**config.mk**
```make
export PLATFORM = asap7
export DESIGN_NAME = stream_rr_arbiter
export DESIGN_NICKNAME = d
export VERILOG_FILES = /design/src/rtl/stream_rr_arbiter.sv
export SDC_FILE = /design/constraint.sdc
export NUM_CORES = 1
export LEC_CHECK = 0
export ABC_AREA = 1
export BUFFER_PORTS_ARGS = -buffer_cell BUFx2_ASAP7_75t_R
export CORE_MARGIN = 3
export CORE_UTILIZATION = 57
export CORNER = BC
export DETAILED_ROUTE_END_ITERATION = 8
export GPL_ROUTABILITY_DRIVEN = 0
export PLACE_DENSITY = 0.89
export SLEW_MARGIN = 10
export SYNTH_ARGS = -nofsm -noshare
export SYNTH_HDL_FRONTEND = slang
export SYNTH_SLANG_ARGS = --single-unit
```
**constraint.sdc**
```tcl
# times in ps, capacitances in fF
create_clock -name clk -period 320 [get_ports clk]
set_clock_uncertainty 20 [all_clocks]
set_input_delay 32 -clock clk [delete_from_list [all_inputs] [get_ports clk]]
set_output_delay 32 -clock clk [all_outputs]
set_load 1 [all_outputs]
```
**src/rtl/stream_rr_arbiter.sv**
```systemverilog
// Three-way round-robin arbiter onto one valid/ready stream; bursts of up to MAX_BURST beats per grant.
// One re-arbitration cycle between grants, one-entry tagged output register; upstream ready follows output-register space.
module stream_rr_arbiter #(
    parameter int DATA_W    = 8,
    parameter int MAX_BURST = 4
) (
    input  logic                clk,
    input  logic                rst,
    input  logic [2:0]          req_valid_i,
    input  logic [3*DATA_W-1:0] req_data_i,
    output logic [2:0]          req_ready_o,
    output logic                out_valid_o,
    input  logic                out_ready_i,
    output logic [DATA_W-1:0]   out_data_o,
    output logic [1:0]          out_id_o,
    output logic [2:0]          grant_o
);

    localparam int CNT_W = $clog2(MAX_BURST + 1);

    typedef enum logic {IDLE, GRANT} state_t;

    state_t             state;
    logic [1:0]         rr_ptr;
    logic [1:0]         g_idx;
    logic [CNT_W-1:0]   beat_cnt;

    logic               load_en;
    logic               sel_valid;
    logic               xfer;
    logic               last_beat;
    logic [DATA_W-1:0]  sel_data;
    logic [1:0]         cand0, cand1, cand2;
    logic [1:0]         pick_idx;

    function automatic logic [1:0] next_idx(input logic [1:0] x);
        return (x == 2'd2) ? 2'd0 : x + 2'd1;
    endfunction

    // Scan order starts at rr_ptr and wraps modulo 3.
    always_comb begin
        cand0 = rr_ptr;
        cand1 = next_idx(cand0);
        cand2 = next_idx(cand1);
        pick_idx = cand2;
        if (req_valid_i[cand0])
            pick_idx = cand0;
        else if (req_valid_i[cand1])
            pick_idx = cand1;
    end

    always_comb begin
        sel_data = '0;
        for (int k = 0; k < 3; k++) begin
            if (grant_o[k])
                sel_data = req_data_i[k*DATA_W +: DATA_W];
        end
    end

    assign sel_valid   = |(req_valid_i & grant_o);
    assign load_en     = !out_valid_o || out_ready_i;
    assign xfer        = (state == GRANT) && sel_valid && load_en;
    assign last_beat   = (beat_cnt == CNT_W'(MAX_BURST - 1));
    assign req_ready_o = ((state == GRANT) && load_en) ? grant_o : 3'b000;

    always_ff @(posedge clk or posedge rst) begin
        if (rst) begin
            state       <= IDLE;
            rr_ptr      <= 2'd0;
            g_idx       <= 2'd0;
            beat_cnt    <= '0;
            grant_o     <= 3'b000;
            out_valid_o <= 1'b0;
            out_data_o  <= '0;
            out_id_o    <= 2'd0;
        end else begin
            // Output register drains on its own, whatever the arbitration state.
            if (xfer) begin
                out_data_o  <= sel_data;
                out_id_o    <= g_idx;
                out_valid_o <= 1'b1;
            end else if (out_ready_i) begin
                out_valid_o <= 1'b0;
            end

            case (state)
                IDLE: begin
                    if (|req_valid_i) begin
                        g_idx    <= pick_idx;
                        grant_o  <= 3'b001 << pick_idx;
                        beat_cnt <= '0;
                        state    <= GRANT;
                    end
                end
                GRANT: begin
                    if (xfer)
                        beat_cnt <= beat_cnt + CNT_W'(1);
                    if (!sel_valid || (xfer && last_beat)) begin
                        state   <= IDLE;
                        grant_o <= 3'b000;
                        rr_ptr  <= next_idx(g_idx);
                    end
                end
                default: state <= IDLE;
            endcase
        end
    end

endmodule
```
==> results.sh, run 1 <==
export IMPL_run_status="complete, no violations"
export IMPL_multi_input_area_sq_um=10.9
export IMPL_dpl_cell_area_sq_um=26.0
export IMPL_gr_usage_m2=0.0792
export IMPL_r2r_end="out_data_o[7]"
export IMPL_antennaDiodeCount=0
export IMPL_cts_buffers=3
export IMPL_postCtsSetupBuffers=0
export IMPL_clock_path_buffers=2
export IMPL_final_core_util=0.770
export IMPL_crit_path_max_fanout=17
export IMPL_path_cells="INVx4 > NAND2x2 > NAND2x2 > OAI21x1 > INVx1 > AO21x2"
export IMPL_seq_area_sq_um=8.34
export IMPL_worstHoldPathCells=3
export IMPL_tightest_slew_ps=136
export IMPL_ff2ff_path_depth=6
export IMPL_design_area_sq_um=26.4
export IMPL_cp_data_required_time_ps=324
export IMPL_grt_pass1_vias=1683
export IMPL_setup_viol=0
export IMPL_syn_avg_cell_area_sq_um=0.132
export IMPL_synth_simple_area_share=0.256
export IMPL_syn_instance_count=160
export IMPL_final_cells=269
export IMPL_synth_comb_area_leader="simple AND/OR/NAND/NOR gates"
export IMPL_cts_root_buf="BUFx2"
export IMPL_slowest_delay_ps=72
export IMPL_drive_gt1_frac=0.366
export IMPL_relSlewSlack=0.575
export IMPL_ys_seq_elements=22
export IMPL_die_area_sq_um=146
export IMPL_grt_busiest_layer="M3"
export IMPL_h_tree_depth=1
export IMPL_clkLatencyLatePin_ps=36
export IMPL_min_to="out_data_o[1]"
export IMPL_hold_viol=0
export IMPL_drv_slew=0
export IMPL_synth_compound_area_frac=0.254
export IMPL_viasPerCell=5.92
export IMPL_fin_crit_ps=251
export IMPL_die_h_um=12.1
export IMPL_leakage_nw=12.5
export IMPL_nFillCells=184
export IMPL_core_sq_um=34.3
export IMPL_p_per_area_nw_per_um2=24700
export IMPL_grtUsagem4=0.0169
export IMPL_synthDistinctLibCells=22
export IMPL_synth_top_cell_by_area="DFFASRHQNx1"
export IMPL_reg2reg_setup_slack_ps=69
export IMPL_m3_usage=0.0908
export IMPL_path_clk_slew_ps=28
export IMPL_area_growth_pct=25.4
export IMPL_synth_adder_area_share=0
export IMPL_tns_ps=0
export IMPL_wirelength_um=547
export IMPL_min_path_type="in -> reg"
export IMPL_hold_path_startpoint="req_data_i[17]"
export IMPL_r2r_start="grant_o[2]"
export IMPL_hpwlAfterDp_um=473
export IMPL_tritoncts="built"
export IMPL_end_kind="flip-flop"
export IMPL_grt_overflow_total=0
export IMPL_post_route_drc_count=0
export IMPL_wl_per_cell_um=2.03
export IMPL_io_pins=47
export IMPL_ys_seq_area_frac=0.396
export IMPL_pre_cts_slack_ps=75.0
export IMPL_final_setup_worst_slack_ps=69.3
export IMPL_synth_area_sq_um=21.1
export IMPL_slowest_stage="DFFASRHQNx1"
export IMPL_ant_nets=0
export IMPL_start_util=0.614
export IMPL_crit_top_cell="NAND2x2"
export IMPL_dr_pass1_iters=2
export IMPL_final_nets=258
export IMPL_synthTopCellsByArea="DFFASRHQNx1 40%, NAND2x1 7.5%, OAI21x1 6.6%, AO21x1 6.2%, OA22x2 5.5%"
export IMPL_grt_start_max_net_pins=23
export IMPL_track_usage=0.0453
export IMPL_ir_drop_mv=6.36
export IMPL_cts_resized=0
export IMPL_maxCapViolations=0
export IMPL_cp_data_arrival_time_ps=255
export IMPL_initialDrtViolationCount=50
export IMPL_crit_type="reg -> reg"
export IMPL_fin_crit_sh=0.783
export IMPL_timing_fmax_mhz=3990
export IMPL_start_kind="flip-flop"
export IMPL_grt_pass1_wl_um=842
export IMPL_io_buffers=46
export IMPL_rsz0062_at_grt="no"
export IMPL_vias=1592
export IMPL_cts_sinks=22
export IMPL_yosysTopAreaCellShare=0.396
export IMPL_die_w_um=12.1
export IMPL_synth_xor_area_share=0.00761
export IMPL_yosysWarnings=1
export IMPL_dp_cells=263
export IMPL_rows=21
[flip-flops by register name (all words and copies together), names as in the netlist]
name / count
beat_cnt: 3
g_idx: 2
out_valid_o: 1
cand0: 2
out_data_o: 8
state: 1
out_id_o: 2
grant_o: 3
[report_power, final]
group | internal [W] | leakage, nW | switching [W]
combinational | 0.000179 | 9.93 | 0.000214
clock | 0.0000146 | 0.179 | 0.0000340
sequential | 0.000158 | 2.43 | 0.0000520
total | 0.000352 | 12.5 | 0.000300
[synth_stat cells, drive strengths merged]
library cell,instances
AND2,11
AND3,8
AO21,18
AOI21,7
BUF,6
DFFASRHQN,22
INV,25
NAND2,20
NAND3,4
NOR2,13
OA21,2
OA22,8
OAI21,12
OAI22,1
OR2,1
TIEHI,1
XOR2,1
[metal layers]
metal  vias to the layer above  wire, um
M4                          32        42
M7                           -         0
M6                           0         0
M5                           0        70
M3                          90       264
M2                         842       169
M1                         628         -
[critical path: cells and delay by family (launching register included)]
family / cells / cell delay (ps)
AOI/OAI and AO/OA: 2 / 58
buffers and inverters: 2 / 63
DFF: 1 / 72
and+or+nand+nor: 2 / 21
[layout by cell type, fill, tap and decap left out, types with 4 or more instances in the layout]
| cell | netlist | routed |
|---|---|---|
| OA22x2 | 8 | 8 |
| AO21x1 | 15 | 15 |
| DFFASRHQNx1 | 22 | 22 |
| OAI21x1 | 12 | 12 |
| BUFx2 | 4 | 51 |
| AND2x2 | 11 | 11 |
| INVx1 | 22 | 22 |
| NOR2x1 | 13 | 13 |
| TIEHIx1 | 1 | 22 |
| AND3x1 | 8 | 8 |
| NAND2x1 | 18 | 18 |
| NAND3x1 | 4 | 4 |
| AOI21x1 | 7 | 7 |
[kinds of logic (layout without fill, tap and decap cells)]
| group | after synthesis | after routing |
|---|---|---|
| xor gates and xnor gates | 1 | 1 |
| AOI/OAI and AO/OA | 48 | 48 |
| buffers and inverters | 31 | 77 |
| and+or+nand+nor | 57 | 57 |
| DFF | 22 | 22 |
| other | 1 | 22 |
[cell type report]
cell class	count	area share
inverter	25	0.0453
tap	42	0.0464
clock buffer	3	0.00828
tie	22	0.0364
timing repair buffer	48	0.132
clock inverter	1	0.00276
sequential	22	0.316
multi-input combinational	106	0.413
[metrics by stage]
step,hold WS [ps],power (W)
5_1_grt,0.0801,0.000679
4_1_cts,1.46,0.000655
6_report,1.31,0.000652
2_1_floorplan,7.60,0.000539
3_5_place_dp,22.6,0.000609
3_3_place_gp,22.4,0.000598
[worst max path at each step]
stage                from       endpoint  slack (ps)  depth (start not counted)
4_1_cts        grant_o[2]  out_data_o[7]          71                          6
3_3_place_gp   grant_o[2]  out_data_o[0]          81                          6
2_1_floorplan       state    beat_cnt[0]         136                          7
6_report       grant_o[2]  out_data_o[7]          69                          6
3_5_place_dp   grant_o[2]  out_data_o[0]          75                          6
5_1_grt        grant_o[2]  out_data_o[7]          60                          6
[what timing repair did]
action	4_1_cts	5_1_grt
hold buffers	2	0
endpoints found under the setup margin	0	0
endpoints found under the hold margin	1	0
(Power assumes the default switching activity.)
==> inputs of run 2 (changes only) <==
ABC_AREA = 0   (was 1)
CORE_UTILIZATION = 52   (was 57)
PLACE_DENSITY = 0.83   (was 0.89)
clock period = 242 ps   (was 320 ps; I/O delays follow)
==> results.sh, run 2 <==
export IMPL_viasPerCell=6.21
export IMPL_die_h_um=12.2
export IMPL_ir_drop_mv=8.86
export IMPL_min_path_type="in -> reg"
export IMPL_cp_depth=5
export IMPL_die_area_sq_um=149
export IMPL_end_kind="output port"
export IMPL_worstHoldPathCells=3
export IMPL_p_comb_frac=0.634
export IMPL_clkLatencyLatePin_ps=36
export IMPL_grt_pass1_vias=1758
export IMPL_tns_ps=0
export IMPL_antennaDiodeCount=0
export IMPL_start_kind="flip-flop"
export IMPL_drive_gt1_frac=0.444
export IMPL_syn_instance_count=145
export IMPL_track_usage=0.0463
export IMPL_fin_crit_ps=224
export IMPL_post_route_drc_count=0
export IMPL_hpwlAfterDp_um=447
export IMPL_grt_pass1_wl_um=886
export IMPL_critPathTopFamily="simple AND/OR/NAND/NOR gates"
export IMPL_wl_per_cell_um=1.99
export IMPL_async_flop_share=1.00
export IMPL_die_w_um=12.2
export IMPL_initialDrtViolationCount=33
export IMPL_p_per_area_nw_per_um2=31800
export IMPL_power_switching_w=0.000379
export IMPL_path_clk_slew_ps=29
export IMPL_io_pins=47
export IMPL_synthFlopType="DFFASRHQNx1"
export IMPL_fin_crit_sh=0.926
export IMPL_area_growth_pct=37.8
export IMPL_start_util=0.546
export IMPL_h_tree_depth=1
export IMPL_synth_area_sq_um=20.0
export IMPL_ff2ff_path_depth=4
export IMPL_layout_commonest_cell="BUFx2"
export IMPL_clockPowerShare=0.073
export IMPL_leakage_nw=12.7
export IMPL_core_sq_um=36.6
export IMPL_synthTopCellsByCount="22 x AO21x1, 22 x DFFASRHQNx1, 21 x INVx1"
export IMPL_cts_root_buf="BUFx2"
export IMPL_p_seq_frac=0.293
export IMPL_reg_top3="out_data_o: 8 flops, beat_cnt: 3 flops, grant_o: 3 flops"
export IMPL_rows=22
export IMPL_largest_reg_flops=8
export IMPL_postCtsSetupBuffers=0
export IMPL_cp_data_arrival_time_ps=180
export IMPL_cts_buffers=3
export IMPL_synthDistinctLibCells=28
export IMPL_crit_path_max_fanout=11
export IMPL_ys_seq_area_frac=0.418
export IMPL_intPower_w=0.000496
export IMPL_slowest_stage="DFFASRHQNx1"
export IMPL_nFillCells=196
export IMPL_io_buffers=46
export IMPL_synthTopCellsByArea="DFFASRHQNx1 42%, AO21x1 9.6%, OAI22x1 7.3%, OAI21x1 5.8%, INVx1 4.6%"
export IMPL_grt_overflow_total=0
export IMPL_rsz0062_at_grt="no"
export IMPL_syn_avg_cell_area_sq_um=0.138
export IMPL_cts_sinks=22
export IMPL_drv_slew=0
export IMPL_wirelength_um=568
export IMPL_path_cells="NOR2x1 > NOR2x2 > BUFx3 > AND2x2 > BUFx2"
export IMPL_ys_seq_elements=22
export IMPL_timing_fmax_mhz=4460
export IMPL_largest_register="out_data_o"
export IMPL_run_status="complete, no violations"
export IMPL_tightest_slew_ps=135
export IMPL_setup_viol=0
export IMPL_dp_cells=252
export IMPL_relSlewSlack=0.577
export IMPL_tritoncts="built"
export IMPL_grt_start_max_net_pins=23
export IMPL_synth_top_cell_by_area="DFFASRHQNx1"
export IMPL_hold_viol=0
export IMPL_clock_path_buffers=2
export IMPL_yosysWarnings=1
export IMPL_final_nets=272
export IMPL_cp_data_required_time_ps=198
export IMPL_crit_type="reg -> out"
export IMPL_mostFrequentLayoutCells="78 x BUFx2, 22 x AO21x1, 22 x DFFASRHQNx1, 22 x TIEHIx1, 21 x INVx1"
export IMPL_sw_frac_of_total=0.433
export IMPL_final_cells=285
export IMPL_vias=1771
export IMPL_ant_nets=0
export IMPL_path_buf_inv=2
export IMPL_dr_pass1_iters=3
export IMPL_maxCapViolations=0
export IMPL_slowest_delay_ps=48
export IMPL_yosysTopAreaCellShare=0.418
==> run 2: cell count changes in the layout (fill, tap and decap cells not counted), sizes merged, moves of 3 or more <==
cell	delta
AO21	+4
AND2	-5
BUF	+33
OA21	+4
OAI22	+9
OA211	+3
NAND2	-14
NAND3	-4
AOI21	-4
OA22	-8
NOR2	-10
==> run 2: cell type report <==
cell class / count / area, sq um / area share
well taps: 44 / 1.28 / 0.0467
clock inverters: 1 / 0.0729 / 0.00265
multi-input cells: 89 / 9.59 / 0.349
tie cells: 22 / 0.962 / 0.0350
inverters: 23 / 1.04 / 0.0376
repair buffers: 81 / 5.99 / 0.218
clock buffers: 3 / 0.219 / 0.00795
flip-flops and latches: 22 / 8.34 / 0.303
==> run 2: what timing repair did <==
| item | in CTS | in global routing |
|---|---|---|
| endpoints found under the hold margin | 36 | 0 |
| setup endpoints to repair | 0 | 3 |
| gates resized for setup | 0 | 1 |
| hold buffers | 29 | 0 |
==> run 2: per-layer routing <==
layer,vias to the layer above,track usage,wire [um]
M1,674,-,-
M2,937,0.0864,176
M3,129,0.0952,275
M4,31,0.0181,61
M5,0,0.0259,54
M6,0,0,0
M7,-,0,0
==> run 2: worst paths after layout <==
kind,start,slack [ps],end
max,out_valid_o,18,req_ready_o[1]
min,req_valid_i[0],0.4,grant_o[0]
max reg2reg,grant_o[1],20,out_id_o[0]
min reg2reg,out_id_o[1],21,out_id_o[1]
max in group asynchronous,rst,170,out_valid_o
min in group asynchronous,rst,8,out_id_o[1]
==> run 2: stage by stage <==
stage / utilization / total power, W / hold WS, ps / worst slack (ps) / area [sq um]
2_1_floorplan: - / 0.000682 / 7.75 / 53.7 / 20.9
3_3_place_gp: 0.685 / 0.000764 / 19.6 / 32.5 / 25.0
3_5_place_dp: 0.685 / 0.000772 / 20.9 / 29.1 / 25.0
4_1_cts: 0.750 / 0.000873 / 0.320 / 7.51 / 27.4
5_1_grt: 0.752 / 0.000912 / 0.440 / 9.87 / 27.5
6_report: 0.752 / 0.000875 / 0.424 / 17.9 / 27.5
==> run 2: logic make-up (layout without fill, tap and decap cells) <==
family / count (synthesis) / in the layout / synth area share
DFF: 22 / 22 / 0.418
AOI/OAI and AO/OA: 62 / 62 / 0.355
and+or+nand+nor: 27 / 27 / 0.123
other: 1 / 22 / 0.00219
buffers and inverters: 33 / 108 / 0.102
==> run 2: worst register-to-register path, stage delays in order, from the launching register on <==
cell and delay [ps]:
DFFASRHQNx1 49, INVx2 18, AO222x2 58, NAND2x2 42, OA21x2 24
==> run 2: power by group through the flow <==
stage	clock network, W	registers, W	logic, W
floorplan	0	0.000252	0.000430
global placement	0	0.000259	0.000506
detailed placement	0	0.000260	0.000512
CTS	0.0000646	0.000255	0.000553
global route	0.0000679	0.000261	0.000582
finish	0.0000639	0.000257	0.000555
==> inputs of run 3 (changes only) <==
ABC_AREA = 1   (was 0)
CAP_MARGIN = 25   (was default)
CORE_UTILIZATION = 38   (was 52)
PLACE_DENSITY = 0.64   (was 0.83)
==> results.sh, run 3 (synthesized netlist as in run 1, its figures left out) <==
export IMPL_run_status="complete, no violations"
export IMPL_largest_reg_flops=8
export IMPL_post_route_drc_count=0
export IMPL_cts_resized=0
export IMPL_grt_pass1_vias=1558
export IMPL_critPathTopFamily="buffers and inverters"
export IMPL_largest_register="out_data_o"
export IMPL_crit_type="reg -> out"
export IMPL_io_pins=47
export IMPL_nFillCells=300
export IMPL_ctsHoldBuffers=12
export IMPL_timing_fmax_mhz=4900
export IMPL_p_comb_frac=0.635
export IMPL_track_usage=0.0355
export IMPL_pre_cts_slack_ps=42.6
export IMPL_reg_top3="out_data_o: 8 flops, beat_cnt: 3 flops, grant_o: 3 flops"
export IMPL_path_cells="BUFx3 > INVx1 > BUFx2"
export IMPL_slowest_delay_ps=48
export IMPL_clockPowerShare=0.073
export IMPL_wirelength_um=541
export IMPL_intPower_w=0.000484
export IMPL_drv_slew=0
export IMPL_drive_gt1_frac=0.405
export IMPL_multi_input_area_sq_um=10.9
export IMPL_io_buffers=46
export IMPL_p_per_area_nw_per_um2=31500
export IMPL_final_nets=273
export IMPL_ir_drop_mv=5.15
export IMPL_relSlewSlack=0.572
export IMPL_end_kind="output port"
export IMPL_wl_per_cell_um=1.84
export IMPL_hpwlAfterDp_um=445
export IMPL_grt_start_max_net_pins=23
export IMPL_tightest_slew_ps=137
export IMPL_seq_area_sq_um=8.34
export IMPL_wl_m3_um=247
export IMPL_viasPerCell=5.61
export IMPL_slowest_stage="DFFASRHQNx1"
export IMPL_final_core_util=0.537
export IMPL_p_seq_frac=0.292
export IMPL_power_switching_w=0.000396
export IMPL_cts_root_buf="BUFx2"
export IMPL_antennaDiodeCount=0
export IMPL_mostFrequentLayoutCells="61 x BUFx2, 22 x INVx1, 22 x DFFASRHQNx1, 22 x TIEHIx1, 18 x NAND2x1"
export IMPL_core_sq_um=51.9
export IMPL_route_layer_m2_wl_um=203
export IMPL_grt_overflow_total=0
export IMPL_rsz0062_at_grt="no"
export IMPL_rows=26
export IMPL_fin_crit_sh=0.843
export IMPL_grt_pass1_wl_um=807
export IMPL_tns_ps=0
export IMPL_maxCapViolations=0
export IMPL_cp_data_required_time_ps=198
export IMPL_cp_data_arrival_time_ps=160
export IMPL_path_buf_inv=3
export IMPL_path_clk_slew_ps=31
export IMPL_initialDrtViolationCount=37
export IMPL_layout_commonest_cell="BUFx2"
export IMPL_area_growth_pct=32.3
export IMPL_h_tree_depth=1
export IMPL_fin_crit_ps=204
export IMPL_start_kind="flip-flop"
export IMPL_dr_pass1_iters=3
export IMPL_cts_sinks=22
export IMPL_clock_path_buffers=2
export IMPL_sw_frac_of_total=0.450
export IMPL_postCtsSetupBuffers=0
export IMPL_die_area_sq_um=181
export IMPL_setup_viol=0
export IMPL_tritoncts="built"
export IMPL_min_path_type="in -> reg"
export IMPL_clkLatencyLatePin_ps=36
export IMPL_cts_buffers=3
export IMPL_dr_wl_m4_um=51
export IMPL_die_w_um=13.4
export IMPL_die_h_um=13.4
export IMPL_start_util=0.406
export IMPL_vias=1649
export IMPL_ant_nets=0
export IMPL_leakage_nw=13.5
export IMPL_final_setup_worst_slack_ps=37.9
export IMPL_crit_path_max_fanout=11
export IMPL_hold_viol=0
[run 3: cell count changes in the layout (fill, tap and decap cells not counted), sizes merged, moves of 3 or more]
cell	change
BUF	-18
NAND2	+14
NOR2	+10
OAI22	-9
OA22	+8
AND2	+5
AO21	-4
AOI21	+4
NAND3	+4
OA21	-4
OA211	-3
[run 3: worst register-to-register path, delay by kind of cell, from the launching register on]
family,cells,stage delay [ps]
buffers and inverters,3,50
DFF,1,52
and+or+nand+nor,1,20
AOI/OAI and AO/OA,3,48
[run 3: power by group through the flow]
stage          sequential [W]   clock, W  combinational (W)
2_1_floorplan        0.000254          0           0.000459
3_3_place_gp         0.000261          0           0.000553
3_5_place_dp         0.000261          0           0.000555
4_1_cts              0.000257  0.0000654           0.000563
5_1_grt              0.000260  0.0000700           0.000587
6_report             0.000257  0.0000643           0.000558
[run 3: layout make-up]
type / count / area share
tap: 52 / 0.0544
multi-input combinational: 106 / 0.391
clock inverter: 1 / 0.00262
sequential: 22 / 0.299
tie: 22 / 0.0345
clock buffer: 3 / 0.00785
inverter: 25 / 0.0429
timing repair buffer: 63 / 0.167
[run 3: final timing paths]
check	from	end	slack (ps)	cells after the start
worst max register to register	state	beat_cnt[0]	40	7
worst max-delay path	grant_o[1]	grant_o[1]	38	3
max in group asynchronous	rst	grant_o[0]	168	3
worst min-delay path	req_valid_i[1]	state	1	4
worst min register to register	beat_cnt[1]	beat_cnt[1]	25	1
min in group asynchronous	rst	out_data_o[6]	7	3
[run 3: routing by layer]
| layer | GRT usage | part of all wire |
|---|---|---|
| M3 | 0.0665 | 0.46 |
| M7 | 0 | 0 |
| M6 | 0 | 0 |
| M2 | 0.0735 | 0.38 |
| M5 | 0.0210 | 0.072 |
| M4 | 0.0125 | 0.094 |
[run 3: metrics by stage]
| stage | instance area (sq um) | total power [W] | hold slack, ps | cells |
|---|---|---|---|---|
| 5_1_grt | 27.9 | 0.000917 | 0.864 | 294 |
| 4_1_cts | 27.9 | 0.000886 | 0.624 | 294 |
| 3_3_place_gp | 26.7 | 0.000814 | 14.4 | 278 |
| 3_5_place_dp | 26.7 | 0.000816 | 14.5 | 278 |
| 6_report | 27.9 | 0.000879 | 1.47 | 294 |
| 2_1_floorplan | 22.0 | 0.000713 | -0.202 | 181 |
